--- config.mk ---
export PLATFORM = asap7
export DESIGN_NAME = pin_pattern_gen_flat
export DESIGN_NICKNAME = d
export VERILOG_FILES = /design/src/rtl/pin_pattern_gen_if.sv /design/src/rtl/pin_pattern_gen.sv /design/src/flat_wrapper.sv
export SDC_FILE = /design/constraint.sdc
export NUM_CORES = 1
export LEC_CHECK = 0
export ABC_AREA = 1
export ABC_CLOCK_PERIOD_IN_PS = 435
export BUFFER_PORTS_ARGS = -buffer_cell BUFx3_ASAP7_75t_R
export CORE_UTILIZATION = 40
export CORNER = TC
export DETAILED_ROUTE_END_ITERATION = 10
export PLACE_DENSITY_LB_ADDON = 0.25
export SYNTH_ARGS = -nofsm -noshare
export SYNTH_HDL_FRONTEND = slang
export SYNTH_SLANG_ARGS = --single-unit
--- constraint.sdc ---
# times in ps, capacitances in fF
create_clock -name clk -period 435 [get_ports clk]
set_input_delay 87 -clock clk [delete_from_list [all_inputs] [get_ports clk]]
set_output_delay 87 -clock clk [all_outputs]
set_load 2 [all_outputs]
--- src/rtl/pin_pattern_gen_if.sv ---
// pin_pattern_gen_if: control/pattern bus of the pin pattern generator.
// PIN_PATTERN_BURST_EN adds burst_len and done.
interface pin_pattern_gen_if #(
    parameter int WIDTH = 8,
    parameter int LED_W = 4
);
    logic             start;
    logic             stop;
    logic [1:0]       mode;
    logic [WIDTH-1:0] seed;
    logic [WIDTH-1:0] data;
    logic             data_oe;
    logic             testpin;
    logic             tick;
    logic             busy;
    logic [LED_W-1:0] led;
`ifdef PIN_PATTERN_BURST_EN
    logic [15:0]      burst_len;
    logic             done;
`endif
    modport master (
        output start, stop, mode, seed,
`ifdef PIN_PATTERN_BURST_EN
        output burst_len, input done,
`endif
        input data, data_oe, testpin, tick, busy, led
    );
    modport slave (
        input start, stop, mode, seed,
`ifdef PIN_PATTERN_BURST_EN
        input burst_len, output done,
`endif
        output data, data_oe, testpin, tick, busy, led
    );
endinterface

--- src/rtl/pin_pattern_gen.sv ---
// pin_pattern_gen: divider-paced pin pattern generator (toggle/walk/count/hold).
// PIN_PATTERN_BURST_EN enables auto-stop after burst_len ticks with a done pulse.
module pin_pattern_gen #(
    parameter int DIV   = 500000,
    parameter int WIDTH = 8,
    parameter int LED_W = 4
) (
    input  logic               clk,
    input  logic               reset,
    pin_pattern_gen_if.slave   bus
);
    localparam int CW = $clog2(DIV);
    typedef enum logic {IDLE, RUN} state_t;
    state_t           state;
    logic [CW-1:0]    cnt;
    logic [1:0]       mode_q;
    logic [WIDTH-1:0] data_q;
    logic [WIDTH-1:0] step_data;
    logic             data_oe_q;
    logic             testpin_q;
    logic             led0_q;
    logic             busy_q;
    logic             tick_w;
`ifdef PIN_PATTERN_BURST_EN
    logic [15:0]      burst_q;
    logic [15:0]      ticks_q;
    logic             done_q;
    logic             last_w;
    assign last_w   = burst_q != 16'd0 && ticks_q == burst_q - 16'd1;
    assign bus.done = done_q;
`endif
    assign tick_w = state == RUN && cnt == CW'(DIV - 1);
    always_comb begin
        step_data = mode_q == 2'd0 ? ~data_q :
                    mode_q == 2'd1 ? {data_q[WIDTH-2:0], data_q[WIDTH-1]} :
                    mode_q == 2'd2 ? data_q + WIDTH'(1) : data_q;
    end
    always_ff @(posedge clk or negedge reset) begin
        if (!reset) begin
            state     <= IDLE;
            cnt       <= '0;
            mode_q    <= 2'd0;
            data_q    <= '0;
            data_oe_q <= 1'b0;
            testpin_q <= 1'b0;
            led0_q    <= 1'b0;
            busy_q    <= 1'b0;
`ifdef PIN_PATTERN_BURST_EN
            burst_q   <= '0;
            ticks_q   <= '0;
            done_q    <= 1'b0;
`endif
        end else begin
`ifdef PIN_PATTERN_BURST_EN
            done_q <= 1'b0;
`endif
            if (state == IDLE) begin
                if (bus.start && !bus.stop) begin
                    state     <= RUN;
                    cnt       <= '0;
                    mode_q    <= bus.mode;
                    data_q    <= (bus.mode == 2'd1 && bus.seed == '0) ? WIDTH'(1) : bus.seed;
                    data_oe_q <= 1'b1;
                    busy_q    <= 1'b1;
`ifdef PIN_PATTERN_BURST_EN
                    burst_q   <= bus.burst_len;
                    ticks_q   <= '0;
`endif
                end
            end else if (bus.stop) begin
                state  <= IDLE;
                busy_q <= 1'b0;
                cnt    <= '0;
            end else begin
                cnt <= tick_w ? '0 : cnt + CW'(1);
                if (tick_w) begin
                    data_q    <= step_data;
                    testpin_q <= ~testpin_q;
                    led0_q    <= ~led0_q;
`ifdef PIN_PATTERN_BURST_EN
                    ticks_q   <= ticks_q + 16'd1;
                    if (last_w) begin
                        state  <= IDLE;
                        busy_q <= 1'b0;
                        done_q <= 1'b1;
                    end
`endif
                end
            end
        end
    end
    assign bus.data    = data_q;
    assign bus.data_oe = data_oe_q;
    assign bus.testpin = testpin_q;
    assign bus.tick    = tick_w;
    assign bus.busy    = busy_q;
    assign bus.led     = LED_W'({busy_q, led0_q});
endmodule

--- src/flat_wrapper.sv ---
// flat-port wrapper written by rule: the top's interface ports become plain ports
module pin_pattern_gen_flat 
#(
    parameter int DIV   = 500000,
    parameter int WIDTH = 8,
    parameter int LED_W = 4
)
  (clk, reset, bus_start, bus_stop, bus_mode, bus_seed, bus_data, bus_data_oe, bus_testpin, bus_tick, bus_busy, bus_led);
  pin_pattern_gen_if #(.WIDTH(WIDTH), .LED_W(LED_W)) bus_i ();
  input  logic clk;
  input  logic reset;
  input wire logic [$bits(bus_i.start)-1:0] bus_start;
  input wire logic [$bits(bus_i.stop)-1:0] bus_stop;
  input wire logic [$bits(bus_i.mode)-1:0] bus_mode;
  input wire logic [$bits(bus_i.seed)-1:0] bus_seed;
  output wire logic [$bits(bus_i.data)-1:0] bus_data;
  output wire logic [$bits(bus_i.data_oe)-1:0] bus_data_oe;
  output wire logic [$bits(bus_i.testpin)-1:0] bus_testpin;
  output wire logic [$bits(bus_i.tick)-1:0] bus_tick;
  output wire logic [$bits(bus_i.busy)-1:0] bus_busy;
  output wire logic [$bits(bus_i.led)-1:0] bus_led;
  assign bus_i.start = bus_start;
  assign bus_i.stop = bus_stop;
  assign bus_i.mode = bus_mode;
  assign bus_i.seed = bus_seed;
  assign bus_data = bus_i.data;
  assign bus_data_oe = bus_i.data_oe;
  assign bus_testpin = bus_i.testpin;
  assign bus_tick = bus_i.tick;
  assign bus_busy = bus_i.busy;
  assign bus_led = bus_i.led;
  pin_pattern_gen #(.DIV(DIV), .WIDTH(WIDTH), .LED_W(LED_W)) u_core (.clk(clk), .reset(reset), .bus(bus_i));
endmodule
---- After elaboration in Yosys (flattened, before gate mapping) ----
Cells that the tools add are included.
storage, ports and cells
  bits in registers ....................... 34
  output and inout port bits .............. 16
  logic and storage cells ................. 52
cells by class
  add/subtract/negate cells ............... 2
  equality and inequality tests ........... 8
  muxes and demuxes ....................... 18
  bitwise operators ....................... 5
  reductions and logical operators ........ 11
operators by type and width
  operator               number
  $mux 19                4
  $mux 8                 8
  $add 19x1->19 const B  1
  $eq 19x19->1 const B   1
  $add 8x1->8 const B    1
  $logic_not 8->1        1
  $not 8->8              1
  $mux 1                 6
  $ne 2x2->1 const B     3
  $eq 2x1->1 const B     2
  $ne 4x4->1 const B     1
  $not 1->1              4
  $reduce_and 2->1       2
  $reduce_and 4->1       1
  $logic_and 1x1->1      3
  $reduce_and 3->1       1
  $eq 2x2->1 const B     1
  $logic_not 2->1        1
  $reduce_bool 2->1      1
  $logic_not 1->1        1

---- Depth between registers and ports, before layout ----
Gate-level depths: netlist of the first run.
  depth after elaboration ................. 7
  gate-level depth with buffers ........... 10
  depth with buffers taken out ............ 9

---- Worst setup path before layout of the first run ----
OpenSTA, ideal clock, no wires.
  path type ............................... reg-to-reg
  from .................................... reg u_core.cnt[0]
  to ...................................... reg u_core.cnt[12]
  setup time .............................. 28.0 ps
  data arrival time ....................... 242.7 ps
  slack ................................... 164.3 ps
  stages on the path, launching flop included .. 8
  clock period less this slack ............ 270.7 ps
  path through ............................ DFFASRHQNx1 NOR2x2 AND2x4 NAND2x1 NOR2x2 NAND2x1 XNOR2x2 OAI22x1
between the ends
  longest elaborated chain between the ends .. 5
  elaborated cells between the ends (all ways) .. 6
  those cells by class .................... add/sub (1); eq/ne (1); mux (3); reduce/logical (1)
RTL lines
  what                                                   RTL line               text
  from (decl)                                            pin_pattern_gen.sv:15  logic [CW-1:0] cnt;
  from (signal assigned)                                 pin_pattern_gen.sv:75  cnt <= tick_w ? '0 : cnt + CW'(1);
  branches (longest 2 deep; another with $add 19x1->19)  -
  $mux 19 *                                              pin_pattern_gen.sv:75
  $mux 19 *                                              pin_pattern_gen.sv:70  end else if (bus.stop) begin
  $mux 19 *                                              pin_pattern_gen.sv:57  if (state == IDLE) begin
Every way passes the cells marked *.
A chain may end at the register's enable or synchronous reset.

---- Worst setup path in the final report of the first run ----
  from .................................... reg u_core.cnt[7]
  to ...................................... out bus_tick
between the ends
  longest elaborated chain between the ends .. 2
RTL lines
  what               RTL line               text
  $eq 19x19->1       pin_pattern_gen.sv:32  assign tick_w = state == RUN && cnt == CW'(DIV - 1);
  $logic_and 1x1->1  pin_pattern_gen.sv:32
  to (decl)          flat_wrapper.sv:19     output wire logic [$bits(bus_i.tick)-1:0] bus_tick;
Every way passes these cells.

==> summary.md, run 1 <==
| Metric | Value |
|---|---|
| Status | finished clean |
| Placed Instances | 415 |
| DR vias/cell | 6.10 |
| Hold buffer count at cts | 0 |
| R2r startpoint | u_core.cnt[7] |
| Fraction of layout cells with a size suffix above 1 | 0.259 |
| Critical Path RT | 348 ps |
| PwrDens | 5170 nW/µm² |
| Core Box Area | 95.0 µm² |
| Logic pwr share | 0.369 |
| Filler-free cell count of the finished design | 423 |
| Fmax | 2860 MHz |
| Post-synthesis cell count | 293 |
| CP Class | reg2out |
| Static Leak | 30.1 nW |
| Clock sinks | 34 |
| Clock Power Share | 0.273 |
| Final Worst Setup Slack | 85.9 ps |
| Post-CTS Setup Repair Bufs | 0 |
| Port buffer count | 27 |
| Int Power | 0.135 mW |
| Rows | 36 |
| Synth-to-layout area growth | 15.0% |
| Wire length on M2 | 278 µm |
| DRT iter0 DRCs | 63 |
| Post-synth top flop | DFFASRHQNx1 |
| Slew margin rel. | 0.592 |
| Vias in the first global route | 2551 |
| Syn Area/Cell | 0.132 µm² |
| Final setup vio count | 0 |
| Total GRT Usage | 0.0646 |
| Setup TNS | 0 ps |
| Crit path DAT | 262 ps |
| CTS Buf Count | 5 |
| RSZ-0062 raised after global routing | no |
| H-Tree Depth | 2 |
| Peak VDD IR | 1.68 mV |
| Total grt overflow | 0 |
| Pre-CTS WS | 116 ps |
| Max-slew violation count | 0 |
| Async SR Flop Fraction | 1.00 |
| Switch share | 0.410 |
| Cell Area, Synth | 38.5 µm² |
| Worst-path clk slew | 32 ps |
| Final Critical Period | 349 ps |
| Max Root-Sink Buffers | 2 |
| Post-DP HPWL | 546 µm |
| Endpoints failing hold | 0 |
| Routed wl M4 | 37 µm |
| Critical path cell sequence | AND2x2 > NAND2x2 > NOR2x1 > AND5x1 > BUFx3 |
| CP Launch Point | u_core.cnt[7] |
| Clock latency on the worst-skew pair | 53 ps |
| Diodes inserted | 0 |
| Synth warn | 1 |
| Max_cap viols | 0 |
| Via Count | 2581 |
| DR pass1 iterations | 2 |
| Critical Path Start Type | register |
| Top cell type's share of synthesized area | 0.334 |
| Die Span Y | 11.8 µm |
| Net Switching | 0.0939 mW |
| Distinct cells, synth | 39 |
| Worst slew pin tran | 131 ps |
| Flop pwr share | 0.358 |
| Worst min-delay path category | in2async |
| Skew final | 5.16 ps |
| Period utilisation layout | 0.803 |
| Uppermost routed layer | M5 |
| CP max FO | 7 |
| CP delay by family, top | simple AND/OR/NAND/NOR gates |
| DIE AREA | 140 µm² |
| Die X-Extent | 11.8 µm |
| Drt wl/cell | 1.66 µm |
| ANT nets after route | 0 |
| DRC | 0 |
| CP peak stage delay | 85 ps |
| Initial core utilization | 0.406 |
| DR WL M3 | 360 µm |
| Final wirelength | 702 µm |
| CTS root buffer | BUFx2 |
| PostCTS Resize Cnt | 0 |
| First-pass GRT wire length | 1150 µm |
| Worst Setup End Kind | output pin |
| CP max stage cell | DFFASRHQNx1 |
| Area leader, netlist | DFFASRHQNx1 |
| CP Buf/Inv Count | 1 |
| Synth Register Bits | 34 |
| GP Congestion | 0.529 |
| Largest net degree at the start of global routing | 35 |
| CTS tree | built |
| Nets | 364 |
| Ports | 30 |
| Sequential area share after synthesis | 0.334 |
| Synth top area cells | DFFASRHQNx1, NOR2x1, OAI21x1 |
[registers in the layout (all words and copies together) (netlist names)]
| name | count |
|---|---|
| u_core.bus.busy | 1 |
| u_core.bus.data_oe | 1 |
| u_core.state | 1 |
| u_core.bus.testpin | 1 |
| u_core.bus.data | 8 |
| u_core.cnt | 19 |
| u_core.led0_q | 1 |
| u_core.mode_q | 2 |
[layer usage]
| metal | track usage | up-vias |
|---|---|---|
| M4 | 0.0172 | 30 |
| M1 | - | 1021 |
| M5 | 0.0184 | 0 |
| M3 | 0.134 | 87 |
| M7 | 0 | - |
| M6 | 0 | 0 |
| M2 | 0.145 | 1443 |
[worst paths after layout]
kind                                      end  slack (ps)  depth (start not counted)
max reg2reg                u_core.bus.data[3]         117                          8
max in group asynchronous      u_core.cnt[12]         363                          1
max                                  bus_tick          86                          5
min in group clk             u_core.mode_q[0]          49                          2
min reg2reg                u_core.bus.data[0]          64                          1
min                        u_core.bus.data[3]          40                          1
[power groups by stage]
stage                     combinational, mW  clock [mW]  sequential, mW
final                                0.0846      0.0625          0.0822
after global routing                 0.0896      0.0667          0.0828
after CTS                            0.0853      0.0637          0.0821
after detailed placement             0.0851           0          0.0843
after global placement               0.0845           0          0.0843
after floorplan                      0.0700           0          0.0809
[cell families (layout without fill, tap and decap cells)]
kind of cell,count (synthesis),count (layout),synth area share
other cells,2,36,0.00227
simple gates,126,126,0.340
flops,34,34,0.334
compound gates,66,66,0.204
buf+inv,56,80,0.0825
xor+xnor,9,9,0.0375
[cell usage after synthesis (7+ instances only)]
cell and number:
BUFx2 8, NOR2x1 37, INVx1 34, DFFASRHQNx1 34, OAI21x1 23, AO21x1 11
NAND2x2 7, NAND2x1 26, AOI21x1 14, XOR2x2 8, INVx2 9, AND2x2 14
AND3x1 12, NAND3x1 9
[cell usage in the layout, fill, tap and decap left out, types with 11 or more instances in the layout]
cell type and count:
AND2x2 14, AND3x1 12, AO21x1 11, AOI21x1 14, BUFx3 28, DFFASRHQNx1 34
INVx1 34, NAND2x1 26, NOR2x1 37, OAI21x1 23, TIEHIx1 34
[through the flow]
step	hold slack [ps]	instance area (µm²)	utilization	total power [mW]
2_1_floorplan	60.0	40.0	-	0.151
3_3_place_gp	65.4	43.5	0.458	0.169
3_5_place_dp	64.4	43.5	0.458	0.169
4_1_cts	43.7	44.3	0.466	0.231
5_1_grt	37.3	44.3	0.466	0.239
6_report	39.7	44.3	0.466	0.229
[cell type report]
cell class	instances	area, µm²
Tap cell	72	2.10
Timing Repair Buffer	28	2.45
Sequential cell	34	12.9
Inverter	44	2.10
Multi-Input combinational cell	201	22.4
Tie cell	36	1.57
Clock buffer	8	0.816
Fill cell	516	50.7
(Power assumes the default switching activity.)
==> run 2: changes to the inputs <==
Settings changed: ABC_CLOCK_PERIOD_IN_PS 435 to 350.
Clock period 435 ps to 350 ps, I/O delays scaled along.
==> run 2 against run 1 <==
Sequential power grew 24%. Clock power grew 28%. First-iteration DRC count down 62%. Combinational power up 25%. Design area up 0.46%. Global-route usage is essentially flat. Clock skew rose by 0.51 ps. Core utilization is 0.21 points higher. Sequential share of layout area shrank 0.13 points. Via count decreased by 0.89%. Clock-buffer cell count decreased by 1.
==> summary.md, run 2 (same netlist as run 1, synthesis figures left out) <==
| Metric | Value |
|---|---|
| Status | finished clean |
| Rows | 36 (unchanged) |
| Critical path cell sequence | AND2x2 > NAND2x2 > NOR2x1 > AND5x1 > BUFx3 |
| Period utilisation layout | 0.949 |
| Fraction of layout cells with a size suffix above 1 | 0.263 (+0.00420) |
| First-pass GRT wire length | 1160 µm (+0.96%) |
| Max reg flops | 19 (unchanged) |
| Net Switching | 0.119 mW (+27%) |
| Setup TNS | 0 ps (unchanged) |
| Post-DP HPWL | 556 µm (+1.8%) |
| CTS root buffer | BUFx2 |
| Static Leak | 30.4 nW (+0.98%) |
| Wire length on M2 | 285 µm (+2.5%) |
| Cell area after placement | 43.7 µm² (+0.40%) |
| Max-slew violation count | 0 (unchanged) |
| Critical path depth | 5 (unchanged) |
| Largest net degree at the start of global routing | 35 (unchanged) |
| Core Box Area | 95.0 µm² (unchanged) |
| Hold buffer count at cts | 0 (unchanged) |
| Top reg by flops | u_core.cnt |
| Crit path DAT | 262 ps (about the same) |
| Cell count of the worst reg-to-reg path | 8 (unchanged) |
| Synth-to-layout area growth | 15.5% |
| CP Buf/Inv Count | 1 (unchanged) |
| Ports | 30 (unchanged) |
| Worst min-delay path category | in2async |
| Final setup vio count | 0 (unchanged) |
| Post-CTS Setup Repair Bufs | 0 (unchanged) |
| Peak VDD IR | 2.01 mV (+19%) |
| Critical Path RT | 280 ps (-68 ps) |
| Routed wl M4 | 47 µm (+27%) |
| Max_cap viols | 0 (unchanged) |
| Leading cell type in the layout, fill and taps excluded | NOR2x1 |
| CTS tree | built |
| Critical Path Start Type | register |
| CP max stage cell | DFFASRHQNx1 |
| Total GRT Usage | 0.0646 (about the same) |
| Worst slew pin tran | 109 ps (-21.8 ps) |
| Initial core utilization | 0.406 (unchanged) |
| PostCTS Resize Cnt | 0 (unchanged) |
| Flop pwr share | 0.354 (-0.004) |
| Via Count | 2558 (-0.89%) |
| Final wirelength | 699 µm (-0.43%) |
| DRC | 0 (unchanged) |
| Nets | 366 (+0.55%) |
| Drt wl/cell | 1.64 µm (-0.90%) |
| Flop2flop setup slack | 51 ps (-66 ps) |
| Logic pwr share | 0.369 (about the same) |
| Diodes inserted | 0 (unchanged) |
| Fmax | 3010 MHz |
| Switch share | 0.412 (+0.00265) |
| Die Span Y | 11.8 µm (unchanged) |
| CP delay by family, top | simple AND/OR/NAND/NOR gates |
| Endpoints failing hold | 0 (unchanged) |
| Int Power | 0.170 mW (+25%) |
| Die X-Extent | 11.8 µm (unchanged) |
| CP peak stage delay | 85 ps (about the same) |
| Total grt overflow | 0 (unchanged) |
| CP max FO | 7 (unchanged) |
| Worst-path clk slew | 33 ps (about the same) |
| Final Cell Area | 44.5 µm² (+0.46%) |
| Clock latency on the worst-skew pair | 54 ps (about the same) |
| Final Critical Period | 332 ps |
| PwrDens | 6480 nW/µm² (+25%) |
| Worst Setup End Kind | output pin |
| CP Class | reg2out |
| DRT iter0 DRCs | 24 (-62%) |
| Commonest non-fill, non-tap cells in the layout | NOR2x1, INVx1, DFFASRHQNx1, TIEHIx1, BUFx3 |
| RSZ-0062 raised after global routing | no |
| Slew margin rel. | 0.660 (+0.0682) |
| Skew final | 5.68 ps (+0.514 ps) |
| Final Util | 0.469 (+0.00215) |
| Port buffer count | 27 (unchanged) |
| DR pass1 iterations | 2 (unchanged) |
| GP Congestion | 0.558 (+5.4%) |
| DR vias/cell | 6.02 (-1.4%) |
| Max Root-Sink Buffers | 2 (unchanged) |
| ANT nets after route | 0 (unchanged) |
| Vias in the first global route | 2508 (-1.7%) |
| Clock sinks | 34 (unchanged) |
| Pre-CTS WS | 56.2 ps (-60.0 ps) |
| Clock Power Share | 0.277 (+0.004) |
| Final Worst Setup Slack | 17.8 ps (-68.1 ps) |
| DR WL M3 | 341 µm (-5.3%) |
| CTS Buf Count | 5 (unchanged) |
| DIE AREA | 140 µm² (unchanged) |
| H-Tree Depth | 2 (unchanged) |
==> run 2: cell types whose count changed in the layout (fill, tap and decap cells not counted), sizes merged <==
cell  before  now
BUF       36   37
INV       44   45
==> run 2: per-stage QoR <==
| stage | instances | total power, mW | hold slack (ps) |
|---|---|---|---|
| global route | 425 | 0.301 | 25.8 |
| floorplan | 327 | 0.187 | 48.8 |
| CTS | 425 | 0.291 | 26.4 |
| global placement | 417 | 0.212 | 64.5 |
| finish | 425 | 0.289 | 24.2 |
| detailed placement | 417 | 0.212 | 65.2 |
==> run 2: area by class of cell <==
| class | count | area [µm²] |
|---|---|---|
| flip-flops and latches | 34 | 12.9 |
| repair buffers | 30 | 2.62 |
| well taps | 72 | 2.10 |
| inverters | 44 | 2.10 |
| clock inverters | 1 | 0.0729 |
| multi-input cells | 201 | 22.4 |
| tie cells | 36 | 1.57 |
| fillers | 528 | 50.5 |
| clock buffers | 7 | 0.773 |
==> run 2: final timing paths <==
kind / startpoint / end
worst min-delay path: reset / u_core.bus.data[1]
max in group asynchronous: reset / u_core.cnt[3]
worst max register to register: u_core.mode_q[1] / u_core.bus.data[6]
min in group clk: bus_mode[1] / u_core.mode_q[1]
worst max-delay path: u_core.cnt[7] / bus_tick
worst min register to register: u_core.bus.data[0] / u_core.bus.data[0]
==> run 2: per-layer routing <==
metal | up-vias | global-route usage | part of all wire
M1 | 1025 | - | -
M2 | 1409 | 0.151 | 0.41
M3 | 96 | 0.133 | 0.49
M4 | 28 | 0.0163 | 0.067
M5 | 0 | 0.0151 | 0.034
M6 | 0 | 0 | 0
M7 | - | 0 | 0
==> run 2: power by group through the flow <==
| stage | sequential, mW | clock [mW] | combinational [mW] |
|---|---|---|---|
| floorplan | 0.101 | 0 | 0.0869 |
| global placement | 0.105 | 0 | 0.107 |
| detailed placement | 0.105 | 0 | 0.107 |
| CTS | 0.102 | 0.0813 | 0.107 |
| global route | 0.103 | 0.0848 | 0.113 |
| finish | 0.102 | 0.0800 | 0.106 |
==> run 3: changes to the inputs <==
Settings changed: CORE_UTILIZATION 40 to 51.
==> run 3 against run 2 <==
Maximum frequency is 0.47% higher. Clock power is 4.4% lower. Wire length is 0.86% lower. Total power is 0.67% lower.
==> summary.md, run 3 (same netlist as run 1, synthesis figures left out) <==
| Metric | Value |
|---|---|
| Diodes inserted | 0 (unchanged) |
| Max Root-Sink Buffers | 2 (unchanged) |
| DRT iter0 DRCs | 44 (+83%) |
| CTS tree | built |
| Slew margin rel. | 0.670 (+0.0101) |
| Period utilisation layout | 0.945 (-0.00441) |
| PostCTS Resize Cnt | 0 (unchanged) |
| DRC | 0 (unchanged) |
| Status | finished clean |
| Worst Setup End Kind | output pin |
| Total GRT Usage | 0.0785 (+0.0139) |
| Post-DP HPWL | 547 µm (-1.5%) |
| Max_cap viols | 0 (unchanged) |
| Top reg by flops | u_core.cnt |
| Total grt overflow | 0 (unchanged) |
| DIE AREA | 114 µm² (-18%) |
| Skew final | 5.85 ps (+0.172 ps) |
| Clock sinks | 34 (unchanged) |
| CP max stage cell | DFFASRHQNx1 |
| DR WL M3 | 310 µm (-9.1%) |
| Core Box Area | 72.3 µm² (-24%) |
| Port buffer count | 27 (unchanged) |
| GP Congestion | 0.581 (+4.1%) |
| Fraction of layout cells with a size suffix above 1 | 0.266 (+0.00208) |
| Critical path cell sequence | AND2x2 > NAND2x2 > NOR2x1 > AND5x1 > BUFx3 |
| CP delay by family, top | simple AND/OR/NAND/NOR gates |
| CP Class | reg2out |
| Final setup vio count | 0 (unchanged) |
| Critical Path RT | 280 ps (about the same) |
| Nets | 367 (+0.27%) |
| CP peak stage delay | 85 ps (about the same) |
| Vias in the first global route | 2470 (-1.5%) |
| Worst slew pin tran | 106 ps (-3.22 ps) |
| Flop2flop setup slack | 61 ps (+9 ps) |
| Routed wl M4 | 68 µm (+45%) |
| Post-CTS Setup Repair Bufs | 0 (unchanged) |
| Wire length on M2 | 295 µm (+3.5%) |
| Die Span Y | 10.7 µm (-9.5%) |
| Crit path DAT | 261 ps (-2 ps) |
| Clock latency on the worst-skew pair | 52 ps (about the same) |
| Placed Instances | 408 (-2.2%) |
| Fmax | 3020 MHz (+0.47%) |
| Endpoints failing hold | 0 (unchanged) |
| Worst min-delay path category | in2async |
| R2R Path End | u_core.bus.data[3] |
| ANT nets after route | 0 (unchanged) |
| RSZ-0062 raised after global routing | no |
| Ports | 30 (unchanged) |
| R2r startpoint | u_core.state |
| H-Tree Depth | 2 (unchanged) |
| DR vias/cell | 6.40 (+6.3%) |
| CP Buf/Inv Count | 1 (unchanged) |
| Worst-path clk slew | 33 ps (about the same) |
| Largest net degree at the start of global routing | 35 (unchanged) |
| DR pass1 iterations | 3 (+1) |
| Critical Path Start Type | register |
| Synth-to-layout area growth | 14.9% |
| Rows | 31 (-14%) |
| Via Count | 2662 (+4.1%) |
| CTS Buf Count | 5 (unchanged) |
| Setup TNS | 0 ps (unchanged) |
| Final Critical Period | 331 ps (-1.54 ps) |
| PwrDens | 6470 nW/µm² (-0.15%) |
| Final wirelength | 693 µm (-0.86%) |
| Filler Cells Inserted | 425 (-20%) |
| Die X-Extent | 10.7 µm (-9.5%) |
| First-pass GRT wire length | 1140 µm (-1.1%) |
| Commonest non-fill, non-tap cells in the layout | NOR2x1, INVx1, DFFASRHQNx1, TIEHIx1, BUFx3 |
| Filler-free cell count of the finished design | 416 (-2.1%) |
| Max reg flops | 19 (unchanged) |
| Hold buffer count at cts | 0 (unchanged) |
| Max-slew violation count | 0 (unchanged) |
| Cell count of the worst reg-to-reg path | 6 (-2) |
| Static Leak | 30.5 nW (+0.17%) |
| Leading cell type in the layout, fill and taps excluded | NOR2x1 |
| Initial core utilization | 0.533 (+0.127) |
| Drt wl/cell | 1.67 µm (+1.3%) |
| CTS root buffer | BUFx2 |
| CP max FO | 7 (unchanged) |
| Peak VDD IR | 1.68 mV (-16%) |
==> run 3: changes by cell type in the layout (fill, tap and decap cells not counted), sizes merged <==
cell  change
BUF       +2
INV       -1
==> run 3: area by class of cell <==
class                   instances  area, µm²  area share
well taps                      62       1.81      0.0408
multi-input cells             201       22.4       0.505
flip-flops and latches         34       12.9       0.291
tie cells                      36       1.57      0.0356
clock buffers                   8      0.816      0.0184
repair buffers                 31       2.71      0.0612
inverters                      44       2.10      0.0474
==> run 3: metrics by stage <==
| stage | hold slack (ps) | worst slack [ps] | total power, mW | util | cell area, µm² |
|---|---|---|---|---|---|
| global route | 22.7 | 8.61 | 0.299 | 0.612 | 44.3 |
| CTS | 25.4 | 17.9 | 0.288 | 0.612 | 44.3 |
| floorplan | 48.8 | 79.3 | 0.187 | - | 40.0 |
| global placement | 62.9 | 67.7 | 0.212 | 0.601 | 43.5 |
| finish | 24.3 | 19.3 | 0.287 | 0.612 | 44.3 |
| detailed placement | 62.4 | 63.4 | 0.213 | 0.601 | 43.5 |
==> run 3: metal layers <==
| metal | GRT usage | vias to the layer above | part of all wire |
|---|---|---|---|
| M3 | 0.138 | 145 | 0.45 |
| M1 | - | 1027 | - |
| M4 | 0.0285 | 19 | 0.098 |
| M6 | 0 | 0 | 0 |
| M5 | 0.0146 | 0 | 0.026 |
| M7 | 0 | - | 0 |
| M2 | 0.205 | 1471 | 0.43 |
==> run 3: power by group <==
group | internal (mW) | switching (mW) | total (mW)
Clock | 0.0387 | 0.0378 | 0.0765
Sequential | 0.0897 | 0.0127 | 0.102
Combinational | 0.0411 | 0.0666 | 0.108
Total | 0.169 | 0.117 | 0.287
==> run 3: worst max-delay path by stage <==
stage                              from                 end  slack [ps]  cells past startpoint
after floorplan           u_core.cnt[0]      u_core.cnt[12]          79                      7
after global placement     u_core.state  u_core.bus.data[0]          68                      6
after detailed placement   u_core.state  u_core.bus.data[2]          63                      6
after CTS                 u_core.cnt[7]            bus_tick          18                      5
after global routing      u_core.cnt[7]            bus_tick           9                      5
final                     u_core.cnt[7]            bus_tick          19                      5
